The PDK used here is IHP SG13G2 with a modified .lib file: the timing, capacitance and power values were changed, while the .lef, .gds and wire RC files are unchanged. All results below are for the modified .lib, and differ from what the original PDK gives.

[src/rtl/user_mgr_arbiter.sv]
// user_mgr_arbiter: round-robin OBI manager arbiter with in-order response routing.
module user_mgr_arbiter #(
  parameter int NumReq    = 2,
  parameter int MaxTrans  = 2,
  parameter int AddrWidth = 32,
  parameter int DataWidth = 32
) (
  input  logic                                 clk_i,
  input  logic                                 rst_i,
  input  logic [NumReq-1:0]                    req_i,
  output logic [NumReq-1:0]                    gnt_o,
  input  logic [NumReq-1:0][AddrWidth-1:0]     addr_i,
  input  logic [NumReq-1:0]                    we_i,
  input  logic [NumReq-1:0][DataWidth/8-1:0]   be_i,
  input  logic [NumReq-1:0][DataWidth-1:0]     wdata_i,
  output logic [NumReq-1:0]                    rvalid_o,
  output logic [DataWidth-1:0]                 rdata_o,
  output logic                                 err_o,
  output logic                                 mgr_req_o,
  input  logic                                 mgr_gnt_i,
  output logic [AddrWidth-1:0]                 mgr_addr_o,
  output logic                                 mgr_we_o,
  output logic [DataWidth/8-1:0]               mgr_be_o,
  output logic [DataWidth-1:0]                 mgr_wdata_o,
  input  logic                                 mgr_rvalid_i,
  input  logic [DataWidth-1:0]                 mgr_rdata_i,
  input  logic                                 mgr_err_i,
  output logic                                 idle_o,
  output logic                                 rsp_err_o
);
  localparam int IdxW = $clog2(NumReq);
  localparam int PtrW = (MaxTrans > 1) ? $clog2(MaxTrans) : 1;
  localparam int CntW = $clog2(MaxTrans + 1);

  if (NumReq < 2 || MaxTrans < 1) begin : g_bad_params
    $error("user_mgr_arbiter: NumReq must be >= 2 and MaxTrans >= 1");
  end

  logic [IdxW-1:0] r_prio, r_lock_idx, w_rr_idx, w_sel;
  logic            r_lock, r_rsp_err, w_full, w_hs, w_pop;
  logic [IdxW-1:0] r_fifo [MaxTrans];
  logic [PtrW-1:0] r_wptr, r_rptr;
  logic [CntW-1:0] r_cnt;

  // Walk downward so the requester closest to r_prio is the last (winning) assignment.
  always_comb begin
    w_rr_idx = '0;
    for (int i = NumReq - 1; i >= 0; i--)
      if (req_i[(int'(r_prio) + i) % NumReq]) w_rr_idx = IdxW'((int'(r_prio) + i) % NumReq);
  end

  assign w_sel       = r_lock ? r_lock_idx : w_rr_idx;
  assign w_full      = r_cnt == CntW'(MaxTrans);
  assign mgr_req_o   = !rst_i && !w_full && req_i[w_sel];
  assign w_hs        = mgr_req_o && mgr_gnt_i;
  assign w_pop       = !rst_i && mgr_rvalid_i && r_cnt != '0;
  assign gnt_o       = NumReq'(w_hs) << w_sel;
  assign rvalid_o    = NumReq'(w_pop) << r_fifo[r_rptr];
  assign mgr_addr_o  = addr_i[w_sel];
  assign mgr_we_o    = we_i[w_sel];
  assign mgr_be_o    = be_i[w_sel];
  assign mgr_wdata_o = wdata_i[w_sel];
  assign rdata_o     = mgr_rdata_i;
  assign err_o       = mgr_err_i;
  assign idle_o      = !(|req_i) && r_cnt == '0;
  assign rsp_err_o   = r_rsp_err;

  always_ff @(posedge clk_i or posedge rst_i) begin
    if (rst_i) begin
      r_prio     <= '0;
      r_lock     <= 1'b0;
      r_lock_idx <= '0;
      r_wptr     <= '0;
      r_rptr     <= '0;
      r_cnt      <= '0;
      r_rsp_err  <= 1'b0;
    end else begin
      r_lock     <= mgr_req_o && !mgr_gnt_i;
      r_lock_idx <= w_sel;
      if (w_hs) begin
        r_prio <= (w_sel == IdxW'(NumReq - 1)) ? '0 : w_sel + 1'b1;
        r_wptr <= (r_wptr == PtrW'(MaxTrans - 1)) ? '0 : r_wptr + 1'b1;
      end
      if (w_pop) r_rptr <= (r_rptr == PtrW'(MaxTrans - 1)) ? '0 : r_rptr + 1'b1;
      r_cnt <= r_cnt + CntW'(w_hs) - CntW'(w_pop);
      if (mgr_rvalid_i && r_cnt == '0) r_rsp_err <= 1'b1;
    end
  end

  always_ff @(posedge clk_i)
    if (w_hs) r_fifo[r_wptr] <= w_sel;
endmodule

[config.mk]
export PLATFORM = ihp-sg13g2
export DESIGN_NAME = user_mgr_arbiter
export DESIGN_NICKNAME = d
export VERILOG_FILES = /design/src/rtl/user_mgr_arbiter.sv
export SDC_FILE = /design/constraint.sdc
export NUM_CORES = 1
export LEC_CHECK = 0
export BUFFER_PORTS_ARGS = -buffer_cell sg13g2_buf_2
export CAP_MARGIN = 20
export CORE_MARGIN = 20
export CORE_UTILIZATION = 31
export CTS_CLUSTER_SIZE = 5
export DETAILED_ROUTE_END_ITERATION = 12
export LIB_FILES = /design/modified/sg13g2_stdcell_typ_1p20V_25C.lib
export PLACE_DENSITY_LB_ADDON = 0.15
export SETUP_SLACK_MARGIN = 0.1
export SLEW_MARGIN = 20
export SYNTH_ARGS = -nofsm -noshare
export SYNTH_HDL_FRONTEND = slang
export SYNTH_SLANG_ARGS = --single-unit
[constraint.sdc]
create_clock -name clk_i -period 1.38 [get_ports clk_i]
set_input_delay 0.276 -clock clk_i [delete_from_list [all_inputs] [get_ports clk_i]]
set_output_delay 0.276 -clock clk_i [all_outputs]
set_load 0.03 [all_outputs]
[ihp-sg13g2_excerpts/config.mk]
# Excerpt of ihp-sg13g2/config.mk
# A value set with ?= is a default, which the design's own settings replace.
export DONT_USE_CELLS += \
sg13g2_lgcp_1 \
sg13g2_sighold \
sg13g2_slgcp_1 \
sg13g2_dfrbp_2
export CORE_MARGIN ?= 17.5
export PLACE_DENSITY ?= 0.65
export MIN_ROUTING_LAYER    ?= Metal2
export MAX_ROUTING_LAYER    ?= Metal5
[ihp-sg13g2_excerpts/tech.lef]
# Excerpt of ihp-sg13g2/lef/sg13g2_tech.lef
LAYER Metal1
  TYPE ROUTING ;
  DIRECTION HORIZONTAL ;
  PITCH 0.42 ;
  WIDTH 0.16 ;
END Metal1
LAYER Metal2
  TYPE ROUTING ;
  DIRECTION VERTICAL ;
  PITCH 0.48 ;
  WIDTH 0.20 ;
END Metal2
LAYER Metal3
  TYPE ROUTING ;
  DIRECTION HORIZONTAL ;
  PITCH 0.42 ;
  WIDTH 0.20 ;
END Metal3
LAYER Metal4
  TYPE ROUTING ;
  DIRECTION VERTICAL ;
  PITCH 0.48 ;
  WIDTH 0.20 ;
END Metal4
LAYER Metal5
  TYPE ROUTING ;
  DIRECTION HORIZONTAL ;
  PITCH 0.42 ;
  WIDTH 0.20 ;
END Metal5
# Excerpt of ihp-sg13g2/lef/sg13g2_stdcell.lef
SITE CoreSite
  CLASS CORE ;
  SIZE 0.48 BY 3.78 ;
END CoreSite
[ihp-sg13g2_excerpts/setRC.tcl]
# Excerpt of ihp-sg13g2/setRC.tcl
# kohm/um and pF/um, for estimates until the routed wires are extracted.
set_layer_rc -layer Metal2 -resistance 2.53519E-03 -capacitance 1.69121E-04
set_layer_rc -layer Metal3 -resistance 1.54329E-03 -capacitance 1.82832E-04
set_layer_rc -layer Metal4 -resistance 6.31424E-04 -capacitance 1.66454E-04
set_layer_rc -layer Metal5 -resistance 6.84051E-04 -capacitance 8.57431E-05
set_wire_rc -signal -resistance 2.07259E-03 -capacitance 1.73072E-04
set_wire_rc -clock -resistance 2.48603E-03 -capacitance 1.44812E-04
[ihp-sg13g2_excerpts/modified/cells.lib]
/* modified .lib (not the original values) */
/* Excerpt of the modified library that the flow read. It holds, for a selection of cell families,
   the type with the most total area after synthesis. Some cells of the worst setup path after
   layout are included. Some of that path's arcs have their delay table, with only the index points
   near the path's slews and loads. Of an arc's conditions, only those that set its delay on the
   path are kept. The other tables are samples, cut to their first index points. Other cells,
   attributes and tables are omitted. */
/* /design/modified/sg13g2_stdcell_typ_1p20V_25C.lib (modified) */
library (sg13g2_stdcell_typ_1p20V_25C) {
  delay_model : table_lookup;
  capacitive_load_unit (1,pf);
  leakage_power_unit : "1pW";
  time_unit : "1ns";
  voltage_unit : "1V";
  nom_voltage : 1.2;
  power_lut_template (POWER_7x7ds1) {
    variable_1 : input_transition_time;
    variable_2 : total_output_net_capacitance;
  }
  lu_table_template (TIMING_DELAY_7x7ds1) {
    variable_1 : input_net_transition;
    variable_2 : total_output_net_capacitance;
  }
  power_lut_template (passive_POWER_7x1ds1) {
    variable_1 : input_transition_time;
  }
  cell (sg13g2_a21oi_1) {
    area : 9.072;
    cell_leakage_power : 70.9757;
    pin (Y) {
      direction : "output";
      function : "!((A1*A2)+B1)";
      timing () {
        related_pin : "A1";
        timing_sense : negative_unate;
        timing_type : combinational;
        cell_rise (TIMING_DELAY_7x7ds1) {
          index_1 ("0.0186, 0.0966, 0.174");
          index_2 ("0.001, 0.0234, 0.039");
          values ( \
            "0.0469102, 0.178703, 0.268736", \
            "0.0726478, 0.211162, 0.301619", \
            "0.0867366, 0.238452, 0.33006" \
          );
        }
      }
    }
    pin (A1) {
      direction : "input";
      capacitance : 0.00283308;
    }
    pin (A2) {
      direction : "input";
      capacitance : 0.00286652;
    }
    pin (B1) {
      direction : "input";
      capacitance : 0.00270559;
    }
  }
  cell (sg13g2_and3_1) {
    area : 12.7008;
    cell_leakage_power : 108.53;
    pin (X) {
      direction : "output";
      function : "(A*B*C)";
      timing () {
        related_pin : "A";
        timing_sense : positive_unate;
        timing_type : combinational;
        cell_rise (TIMING_DELAY_7x7ds1) {
          index_1 ("0.0186, 0.0966");
          index_2 ("0.001, 0.0234");
          values ( \
            "0.122265, 0.225091", \
            "0.165512, 0.269032" \
          );
        }
      }
    }
    pin (A) {
      direction : "input";
      capacitance : 0.00218072;
    }
    pin (B) {
      direction : "input";
      capacitance : 0.00216239;
    }
    pin (C) {
      direction : "input";
      capacitance : 0.00216933;
    }
  }
  cell (sg13g2_buf_1) {
    area : 7.2576;
    cell_leakage_power : 88.2536;
    pin (X) {
      direction : "output";
      function : "A";
      internal_power () {
        related_pin : "A";
        rise_power (POWER_7x7ds1) {
          index_1 ("0.0186, 0.0966, 0.174");
          index_2 ("0.001, 0.0234");
          values ( \
            "0.00468582, 0.00502202", \
            "0.0044633, 0.00473887", \
            "0.00449445, 0.00469661" \
          );
        }
      }
    }
    pin (A) {
      direction : "input";
      capacitance : 0.00258026;
    }
  }
  cell (sg13g2_buf_16) {
    area : 45.36;
    pin (X) {
      direction : "output";
      function : "A";
      timing () {
        related_pin : "A";
        timing_sense : positive_unate;
        timing_type : combinational;
        cell_rise (TIMING_DELAY_7x7ds1) {
          index_1 ("0.0186, 0.0966");
          index_2 ("0.001, 0.3744, 0.624");
          values ( \
            "0.0537308, 0.124744, 0.167043", \
            "0.0898656, 0.162025, 0.204234" \
          );
        }
      }
    }
    pin (A) {
      direction : "input";
      capacitance : 0.0194369;
    }
  }
  cell (sg13g2_buf_2) {
    area : 9.072;
    pin (X) {
      direction : "output";
      function : "A";
      timing () {
        related_pin : "A";
        timing_sense : positive_unate;
        timing_type : combinational;
        cell_rise (TIMING_DELAY_7x7ds1) {
          index_1 ("0.0186, 0.0966, 0.174");
          index_2 ("0.001, 0.0468, 0.078");
          values ( \
            "0.0538256, 0.121154, 0.163168", \
            "0.0897681, 0.158134, 0.200102", \
            "0.113024, 0.182812, 0.224844" \
          );
        }
      }
    }
    pin (A) {
      direction : "input";
      capacitance : 0.00298596;
    }
  }
  cell (sg13g2_buf_8) {
    area : 23.5872;
    pin (X) {
      direction : "output";
      function : "A";
      timing () {
        related_pin : "A";
        timing_sense : positive_unate;
        timing_type : combinational;
        cell_rise (TIMING_DELAY_7x7ds1) {
          index_1 ("0.0186, 0.0966, 0.174");
          index_2 ("0.001, 0.1872, 0.312");
          values ( \
            "0.0536356, 0.123563, 0.165675", \
            "0.0899314, 0.160987, 0.202956", \
            "0.113545, 0.186486, 0.228365" \
          );
        }
      }
    }
    pin (A) {
      direction : "input";
      capacitance : 0.00976499;
    }
  }
  cell (sg13g2_dfrbpq_1) {
    area : 48.9888;
    cell_leakage_power : 255.258;
    pin (Q) {
      direction : "output";
      function : "IQ";
    }
    pin (CLK) {
      direction : "input";
      capacitance : 0.0025758;
      internal_power () {
        rise_power (passive_POWER_7x1ds1) {
          index_1 ("0.0186, 0.0966");
          values ( \
            "0.00916884, 0.00884821" \
          );
        }
      }
    }
    pin (D) {
      direction : "input";
      capacitance : 0.00132025;
    }
    pin (RESET_B) {
      direction : "input";
      capacitance : 0.00473059;
    }
    ff (IQ,IQN) {
      clear : "RESET_B'";
      clocked_on : "CLK";
      next_state : "D";
    }
  }
  cell (sg13g2_dfrbpq_2) {
    area : 50.8032;
    pin (Q) {
      direction : "output";
      function : "IQ";
      timing () {
        related_pin : "CLK";
        timing_sense : non_unate;
        timing_type : rising_edge;
        cell_fall (TIMING_DELAY_7x7ds1) {
          index_1 ("0.0186, 0.0966");
          index_2 ("0.001, 0.0468, 0.078");
          values ( \
            "0.225175, 0.309378, 0.356708", \
            "0.275904, 0.36001, 0.407391" \
          );
        }
      }
    }
    pin (CLK) {
      direction : "input";
      capacitance : 0.00258453;
    }
    pin (D) {
      direction : "input";
      capacitance : 0.00132365;
    }
    pin (RESET_B) {
      direction : "input";
      capacitance : 0.00477157;
    }
    ff (IQ,IQN) {
      clear : "RESET_B'";
      clocked_on : "CLK";
      next_state : "D";
    }
  }
  cell (sg13g2_inv_1) {
    area : 5.4432;
    cell_leakage_power : 54.1828;
    pin (Y) {
      direction : "output";
      function : "!(A)";
      timing () {
        related_pin : "A";
        timing_sense : negative_unate;
        timing_type : combinational;
        cell_rise (TIMING_DELAY_7x7ds1) {
          index_1 ("0.0186, 0.0966");
          index_2 ("0.001, 0.0234, 0.039");
          values ( \
            "0.0170687, 0.0704644, 0.106354", \
            "0.0330617, 0.105725, 0.143044" \
          );
        }
      }
    }
    pin (A) {
      direction : "input";
      capacitance : 0.00263805;
    }
  }
  cell (sg13g2_mux2_1) {
    area : 18.144;
    cell_leakage_power : 135.486;
    pin (X) {
      direction : "output";
      function : "(!S*A0)+(S*A1)";
      internal_power () {
        related_pin : "S";
        rise_power (POWER_7x7ds1) {
          index_1 ("0.0186, 0.0966, 0.174");
          index_2 ("0.001, 0.0234");
          values ( \
            "0.00753372, 0.00784962", \
            "0.00745791, 0.00775779", \
            "0.00743201, 0.00767313" \
          );
        }
      }
    }
    pin (A0) {
      direction : "input";
      capacitance : 0.00314202;
    }
    pin (A1) {
      direction : "input";
      capacitance : 0.00325961;
    }
    pin (S) {
      direction : "input";
      capacitance : 0.00570685;
    }
  }
  cell (sg13g2_mux2_2) {
    area : 19.9584;
    pin (X) {
      direction : "output";
      function : "(!S*A0)+(S*A1)";
      timing () {
        related_pin : "S";
        timing_sense : negative_unate;
        timing_type : combinational;
        when : "(A0 * !A1)";
        cell_fall (TIMING_DELAY_7x7ds1) {
          index_1 ("0.0186, 0.0966, 0.174");
          index_2 ("0.001, 0.0468");
          values ( \
            "0.126368, 0.188458", \
            "0.15272, 0.215009", \
            "0.169553, 0.231688" \
          );
        }
      }
    }
    pin (A0) {
      direction : "input";
      capacitance : 0.00313245;
    }
    pin (A1) {
      direction : "input";
      capacitance : 0.00324906;
    }
    pin (S) {
      direction : "input";
      capacitance : 0.00569766;
    }
  }
  cell (sg13g2_nand2_1) {
    area : 7.2576;
    cell_leakage_power : 86.1203;
    pin (Y) {
      direction : "output";
      function : "!(A*B)";
    }
    pin (A) {
      direction : "input";
      capacitance : 0.00236646;
    }
    pin (B) {
      direction : "input";
      capacitance : 0.00244206;
    }
  }
  cell (sg13g2_nand2b_1) {
    area : 9.072;
    pin (Y) {
      direction : "output";
      function : "!(!A_N*B)";
      timing () {
        related_pin : "A_N";
        timing_sense : positive_unate;
        timing_type : combinational;
        cell_fall (TIMING_DELAY_7x7ds1) {
          index_1 ("0.0186, 0.0966");
          index_2 ("0.001, 0.0234, 0.039");
          values ( \
            "0.0576383, 0.145991, 0.204944", \
            "0.0872695, 0.176168, 0.235262" \
          );
        }
      }
    }
    pin (A_N) {
      direction : "input";
      capacitance : 0.00183859;
    }
    pin (B) {
      direction : "input";
      capacitance : 0.0024808;
    }
  }
  cell (sg13g2_nor3_1) {
    area : 9.072;
    cell_leakage_power : 49.4437;
    pin (Y) {
      direction : "output";
      function : "!(A+B+C)";
      timing () {
        related_pin : "A";
        timing_sense : negative_unate;
        timing_type : combinational;
        cell_rise (TIMING_DELAY_7x7ds1) {
          index_1 ("0.0186, 0.0966");
          index_2 ("0.001, 0.0234");
          values ( \
            "0.0905846, 0.32521", \
            "0.120761, 0.357521" \
          );
        }
      }
    }
    pin (A) {
      direction : "input";
      capacitance : 0.00346263;
    }
    pin (B) {
      direction : "input";
      capacitance : 0.0034756;
    }
    pin (C) {
      direction : "input";
      capacitance : 0.00333357;
    }
  }
  cell (sg13g2_o21ai_1) {
    area : 9.072;
    cell_leakage_power : 115.242;
    pin (Y) {
      direction : "output";
      function : "!((A1+A2)*B1)";
      timing () {
        related_pin : "A1";
        timing_sense : negative_unate;
        timing_type : combinational;
        cell_rise (TIMING_DELAY_7x7ds1) {
          index_1 ("0.0186, 0.0966, 0.174");
          index_2 ("0.001, 0.0234, 0.039");
          values ( \
            "0.0681783, 0.2281, 0.337604", \
            "0.0972553, 0.261153, 0.370945", \
            "0.116162, 0.28944, 0.399635" \
          );
        }
      }
    }
    pin (A1) {
      direction : "input";
      capacitance : 0.00313554;
    }
    pin (A2) {
      direction : "input";
      capacitance : 0.00310676;
    }
    pin (B1) {
      direction : "input";
      capacitance : 0.00298496;
    }
  }
  cell (sg13g2_or2_1) {
    area : 9.072;
    cell_leakage_power : 66.6391;
    pin (X) {
      direction : "output";
      function : "(A+B)";
      timing () {
        related_pin : "A";
        timing_sense : positive_unate;
        timing_type : combinational;
        cell_rise (TIMING_DELAY_7x7ds1) {
          index_1 ("0.0186, 0.0966");
          index_2 ("0.001, 0.0234");
          values ( \
            "0.0445297, 0.0966494", \
            "0.073889, 0.126422" \
          );
        }
      }
    }
    pin (A) {
      direction : "input";
      capacitance : 0.00212313;
    }
    pin (B) {
      direction : "input";
      capacitance : 0.00197552;
    }
  }
  cell (sg13g2_tiehi) {
    area : 7.2576;
    cell_leakage_power : 36.001;
    pin (L_HI) {
      direction : "output";
      function : "1";
    }
  }
  cell (sg13g2_xnor2_1) {
    area : 14.5152;
    cell_leakage_power : 101.279;
    pin (Y) {
      direction : "output";
      function : "!(A^B)";
      timing () {
        related_pin : "A";
        timing_sense : non_unate;
        timing_type : combinational;
        cell_rise (TIMING_DELAY_7x7ds1) {
          index_1 ("0.0186, 0.0966");
          index_2 ("0.001, 0.0234, 0.039");
          values ( \
            "0.0679951, 0.233019, 0.345434", \
            "0.102422, 0.273229, 0.386099" \
          );
        }
      }
    }
    pin (A) {
      direction : "input";
      capacitance : 0.00494718;
    }
    pin (B) {
      direction : "input";
      capacitance : 0.00447771;
    }
  }
}
Results with the modified .lib:
Use of the excerpt's cells after synthesis
{"lib_cell": "mux2_1", "count": 70, "total_area_um2": 1270.1}
{"lib_cell": "dfrbpq_1", "count": 10, "total_area_um2": 489.9}
{"lib_cell": "buf_1", "count": 33, "total_area_um2": 239.5}
{"lib_cell": "buf_8", "count": 8, "total_area_um2": 188.7}
{"lib_cell": "o21ai_1", "count": 5, "total_area_um2": 45.4}
{"lib_cell": "nor3_1", "count": 4, "total_area_um2": 36.3}
{"lib_cell": "nand2_1", "count": 4, "total_area_um2": 29.0}
{"lib_cell": "xnor2_1", "count": 2, "total_area_um2": 29.0}
{"lib_cell": "a21oi_1", "count": 3, "total_area_um2": 27.2}
{"lib_cell": "nand2b_1", "count": 3, "total_area_um2": 27.2}
{"lib_cell": "and3_1", "count": 2, "total_area_um2": 25.4}
{"lib_cell": "inv_1", "count": 4, "total_area_um2": 21.8}
{"lib_cell": "or2_1", "count": 1, "total_area_um2": 9.1}
{"lib_cell": "tiehi", "count": 1, "total_area_um2": 7.3}
{"lib_cell": "other types (12)", "count": 18, "total_area_um2": 183.2}
{"lib_cell": "all cells", "count": 168, "total_area_um2": 2629.0}

Slew, load and delay along the final worst setup path
Loads are pin plus wire capacitance. Wire resistance can move a delay away from a plain table lookup.
{"block": "layout_launch", "path_kind": "flip-flop to output port", "launch_clk_at_ns": 0.1605}
{"lib_cell": "dfrbpq_2", "pins": "CLK->Q", "edge_in_out": "rise->fall", "wire_delay_in_ns": 0.0000, "in_slew_ns": 0.0365, "load_pF": 0.0121, "arc_delay_ns": 0.2571, "t_out_ns": 0.4176}
{"lib_cell": "nand2b_1", "pins": "A_N->Y", "edge_in_out": "fall->fall", "wire_delay_in_ns": 0.0002, "in_slew_ns": 0.0430, "load_pF": 0.0069, "arc_delay_ns": 0.0903, "t_out_ns": 0.5081}
{"lib_cell": "o21ai_1", "pins": "A1->Y", "edge_in_out": "fall->rise", "wire_delay_in_ns": 0.0000, "in_slew_ns": 0.0490, "load_pF": 0.0108, "arc_delay_ns": 0.1498, "t_out_ns": 0.6579}
{"lib_cell": "buf_2", "pins": "A->X", "edge_in_out": "rise->rise", "wire_delay_in_ns": 0.0002, "in_slew_ns": 0.1401, "load_pF": 0.0135, "arc_delay_ns": 0.1217, "t_out_ns": 0.7797}
{"lib_cell": "buf_8", "pins": "A->X", "edge_in_out": "rise->rise", "wire_delay_in_ns": 0.0002, "in_slew_ns": 0.0407, "load_pF": 0.0538, "arc_delay_ns": 0.0833, "t_out_ns": 0.8632}
{"lib_cell": "buf_16", "pins": "A->X", "edge_in_out": "rise->rise", "wire_delay_in_ns": 0.0010, "in_slew_ns": 0.0378, "load_pF": 0.0825, "arc_delay_ns": 0.0777, "t_out_ns": 0.9419}
{"lib_cell": "buf_16", "pins": "A->X", "edge_in_out": "rise->rise", "wire_delay_in_ns": 0.0013, "in_slew_ns": 0.0326, "load_pF": 0.0664, "arc_delay_ns": 0.0723, "t_out_ns": 1.0156}
{"lib_cell": "mux2_2", "pins": "S->X", "edge_in_out": "rise->fall", "wire_delay_in_ns": 0.0011, "in_slew_ns": 0.0288, "load_pF": 0.0192, "arc_delay_ns": 0.1543, "t_out_ns": 1.1710}
{"lib_cell": "buf_8", "pins": "A->X", "edge_in_out": "fall->fall", "wire_delay_in_ns": 0.0004, "in_slew_ns": 0.0469, "load_pF": 0.0390, "arc_delay_ns": 0.0860, "t_out_ns": 1.2573}
{"block": "layout_path_end", "arrival_time_ns": 1.2584, "t_required_ns": 1.1040, "path_slack_ns": -0.1544}

Results with the modified .lib:
==> key figures <==
STA
  – Crit share post-route: 111%
  – Hold slack final: 0.247 ns
  – Final count of hold timing violations: 0
  – Post-layout minimum cycle time: 1.53 ns
  – Unrepaired setup endpoints after global routing: true
  – Maximum frequency from static timing analysis: 652 MHz
  – Max-fanout violation count: 0
  – Worst relative slew slack: 91.5%
  – Final WS setup: -0.154 ns
  – Pin slew with the least headroom to its limit: 0.212 ns
  – Final setup vio count: 71
  – Post-route clock skew: 0.000207 ns
  – Number of pins exceeding their max-slew limit in the final report: 0

Floorplan
  – Total number of placement rows: 23
  – Boundary Pins: 286
  – DIE WIDTH: 132 µm
  – Initial core utilization: 33.0%
  – Chip height: 132 µm
  – Tapcell count: 0
  – Full die area: 0.0174 mm²
  – Placeable core area: 0.00797 mm²

Finish
  – Layout net count: 562
  – Area added between synthesis and finish: 106%
  – Proportion of layout cells with a drive suffix above 1: 66.1%
  – Diode count: 0

Run status
  – Outcome: finished, violations left
  – Violations in the final reports: negative setup slack

Worst setup path
  – Cell-by-cell listing of the critical path: nand2b_1 > o21ai_1 > buf_2 > buf_8 > buf_16 > buf_16 > mux2_2 > buf_8
  – Data arrival time at the worst-slack endpoint: 1.26 ns
  – Crit path capture type: output port
  – Req. time, crit path: 1.10 ns
  – Maximum fanout count along the critical path: 8
  – Critical Path Source Type: register
  – Kind of critical path: reg -> out
  – Register-to-Register Path Depth: 10
  – Crit-path max cell delay: 0.26 ns
  – Worst path slowest cell: sg13g2_dfrbpq_2

Pwr
  – Power density over cell area: 376 mW/mm²
  – Combinational fraction of design power: 70.6%
  – Power share of the clock group: 6.2%
  – NetSw: 0.797 mW
  – Design internal power: 1.23 mW
  – Design Power: 2.03 mW
  – Leakage power: 153 nW
  – Peak supply drop: 0.00450 V
  – Fraction of power spent switching nets: 39.2%
  – Share of power burned in registers: 23.2%

Placed design
  – GPL Wtd Cong: 0.730
  – Input/output buffers: 219
  – HPWL Detailed: 12.2 mm

Global route
  – Global-route wire length before repair: 19.7 mm
  – Number of global-route vias before repair: 2141
  – Global Route Usage Sum: 10.8%
  – GR Overflow Total: 0
  – Maximum number of pins on one net before global-route repair: 9
  – Antenna violations before repair: 0

Synthesis
  – Fraction of the yosys area taken by sequential cells: 18.6%
  – Synthesized instance count: 168
  – Total of flip-flops plus latches after synthesis: 10
  – Warnings from Yosys: 1
  – Synth Cell Area: 0.00263 mm²
  – Per-instance average area after synthesis: 15.6 µm²
  – Number of unique standard cell types used by synthesis: 26

Clock network
  – CTS tree: built
  – Number of sinks handled by clock tree synthesis: 10
  – Max Root-Sink Buffers: 2
  – Number of buffers created by CTS: 3
  – Root cell of the clock tree: sg13g2_buf_4
  – H-tree depth: 1
  – Post-CTS Hold Buffers: 0
  – Clock latency reported for the late side of the worst-skew pair: 0.16 ns
  – Worst-path clk slew: 0.04 ns

Routing
  – Via Count: 2072
  – Number of iterations in the first detailed-routing pass: 4
  – Routed vias/inst: 5.41
  – Detailed Route WL: 14.7 mm
  – DRT iter0 DRCs: 88
  – Detailed-route DRC error count: 0
  – Remaining number of nets flagged by the antenna check after routing: 0
  – Routed WL per cell: 38.4 µm

Hold path
  – Min-delay worst type: in -> reg
  – Worst hold path stage count: 2

Run
  – Number of maximum-capacitance violations: 0
-- synth_stat cells --
cell	instances	area (µm²)
sg13g2_tiehi	1	7.26
sg13g2_nor2_1	4	29.0
sg13g2_and4_1	1	14.5
sg13g2_a22oi_1	1	10.8
sg13g2_a21oi_1	3	27.2
sg13g2_nor3_1	4	36.3
sg13g2_xnor2_1	2	29.0
sg13g2_nor2_2	1	10.9
sg13g2_dfrbpq_1	10	490
sg13g2_buf_8	8	189
sg13g2_or2_1	1	9.07
sg13g2_inv_1	4	21.8
sg13g2_mux2_1	70	1270
sg13g2_buf_1	33	240
sg13g2_nor4_1	1	10.9
sg13g2_nand2b_1	3	27.2
sg13g2_nand3b_1	1	12.7
sg13g2_nand3_1	3	27.2
sg13g2_a21o_1	1	12.7
sg13g2_nand2_1	4	29.0
sg13g2_nor2b_1	2	18.1
sg13g2_xor2_1	1	14.5
sg13g2_nor2b_2	1	12.7
sg13g2_o21ai_1	5	45.4
sg13g2_and2_1	1	9.07
sg13g2_and3_1	2	25.4
-- cells in the final DEF (no fill, tap or decap), types with 4 or more instances in the layout --
| master | instances |
|---|---|
| sg13g2_nor2_1 | 4 |
| sg13g2_buf_1 | 10 |
| sg13g2_buf_2 | 154 |
| sg13g2_buf_16 | 8 |
| sg13g2_dfrbpq_1 | 8 |
| sg13g2_o21ai_1 | 5 |
| sg13g2_buf_8 | 16 |
| sg13g2_mux2_1 | 69 |
| sg13g2_buf_4 | 67 |
-- power by group through the flow --
stage / registers, mW / clock network [mW] / logic [mW]
floorplan: 0.458 / 0 / 0.797
global placement: 0.474 / 0 / 1.18
detailed placement: 0.473 / 0 / 1.18
CTS: 0.470 / 0.133 / 1.36
global route: 0.478 / 0.145 / 1.49
finish: 0.471 / 0.127 / 1.43
-- layer usage --
metal | global-route usage, % | part of all wire [%] | wire length, µm
Metal4 | 0.189 | 0.82 | 120
Metal2 | 24.2 | 49 | 7160
Metal3 | 19.3 | 50 | 7410
Metal5 | 0 | 0 | 0
-- logic make-up after synthesis --
family / after synthesis / synth area share, %
xor+xnor: 3 / 1.66
compound gates: 10 / 3.66
simple gates: 29 / 10.4
buf+inv: 45 / 17.1
other cells: 1 / 0.276
mux: 70 / 48.3
flops: 10 / 18.6
-- critical path, delay by kind of cell (launching register included) --
kind,cells,cell delay [ns]
and+or+nand+nor,1,0.09
AOI/OAI and AO/OA,1,0.15
muxes,1,0.15
DFF,1,0.26
buffers and inverters,5,0.44
-- registers in the layout, summed over array words and instances (netlist names) --
register	flops
r_prio	1
r_rptr	1
r_lock_idx	1
r_cnt	2
r_fifo	2
r_lock	1
rsp_err_o	1
r_wptr	1
-- layout make-up --
cell class                 instances  area, µm²
clock buffer                       3       43.5
inverter                           4       23.6
fill                             374       2560
sequential                        10        494
timing repair buffer             252       3140
tie                                2       14.5
multi-input combinational        112       1690
-- metrics by stage --
step / instances / TNS (ns) / util, % / worst slack [ns] / cell area, µm²
3_3_place_gp: 368 / -1.83 / 58.0 / -0.0614 / 4620
2_1_floorplan: 169 / 0 / - / 0.223 / 2640
6_report: 383 / -8.54 / 67.9 / -0.154 / 5410
5_1_grt: 383 / -13.96 / 67.9 / -0.228 / 5410
4_1_cts: 377 / -5.87 / 65.5 / -0.109 / 5220
3_5_place_dp: 368 / -2.13 / 58.0 / -0.0877 / 4620
-- repair_timing --
action	4_1_cts	5_1_grt
gates cloned	0	0
hold endpoints to repair	0	0
pin swaps	1	2
setup endpoints to repair	73	75
setup buffers	6	6
resized for setup	84	11
-- final timing paths --
path	startpoint	to	slack [ns]
max	r_lock	mgr_addr_o[11]	-0.15
min	mgr_gnt_i	r_lock	0.25
max reg2reg	r_lock	r_fifo[0]	0.10
min reg2reg	rsp_err_o	rsp_err_o	0.37
max in group asynchronous	rst_i	r_rptr	0.73
min in group asynchronous	rst_i	r_lock	0.62
No activity file was read; power rests on OpenSTA's default activity.
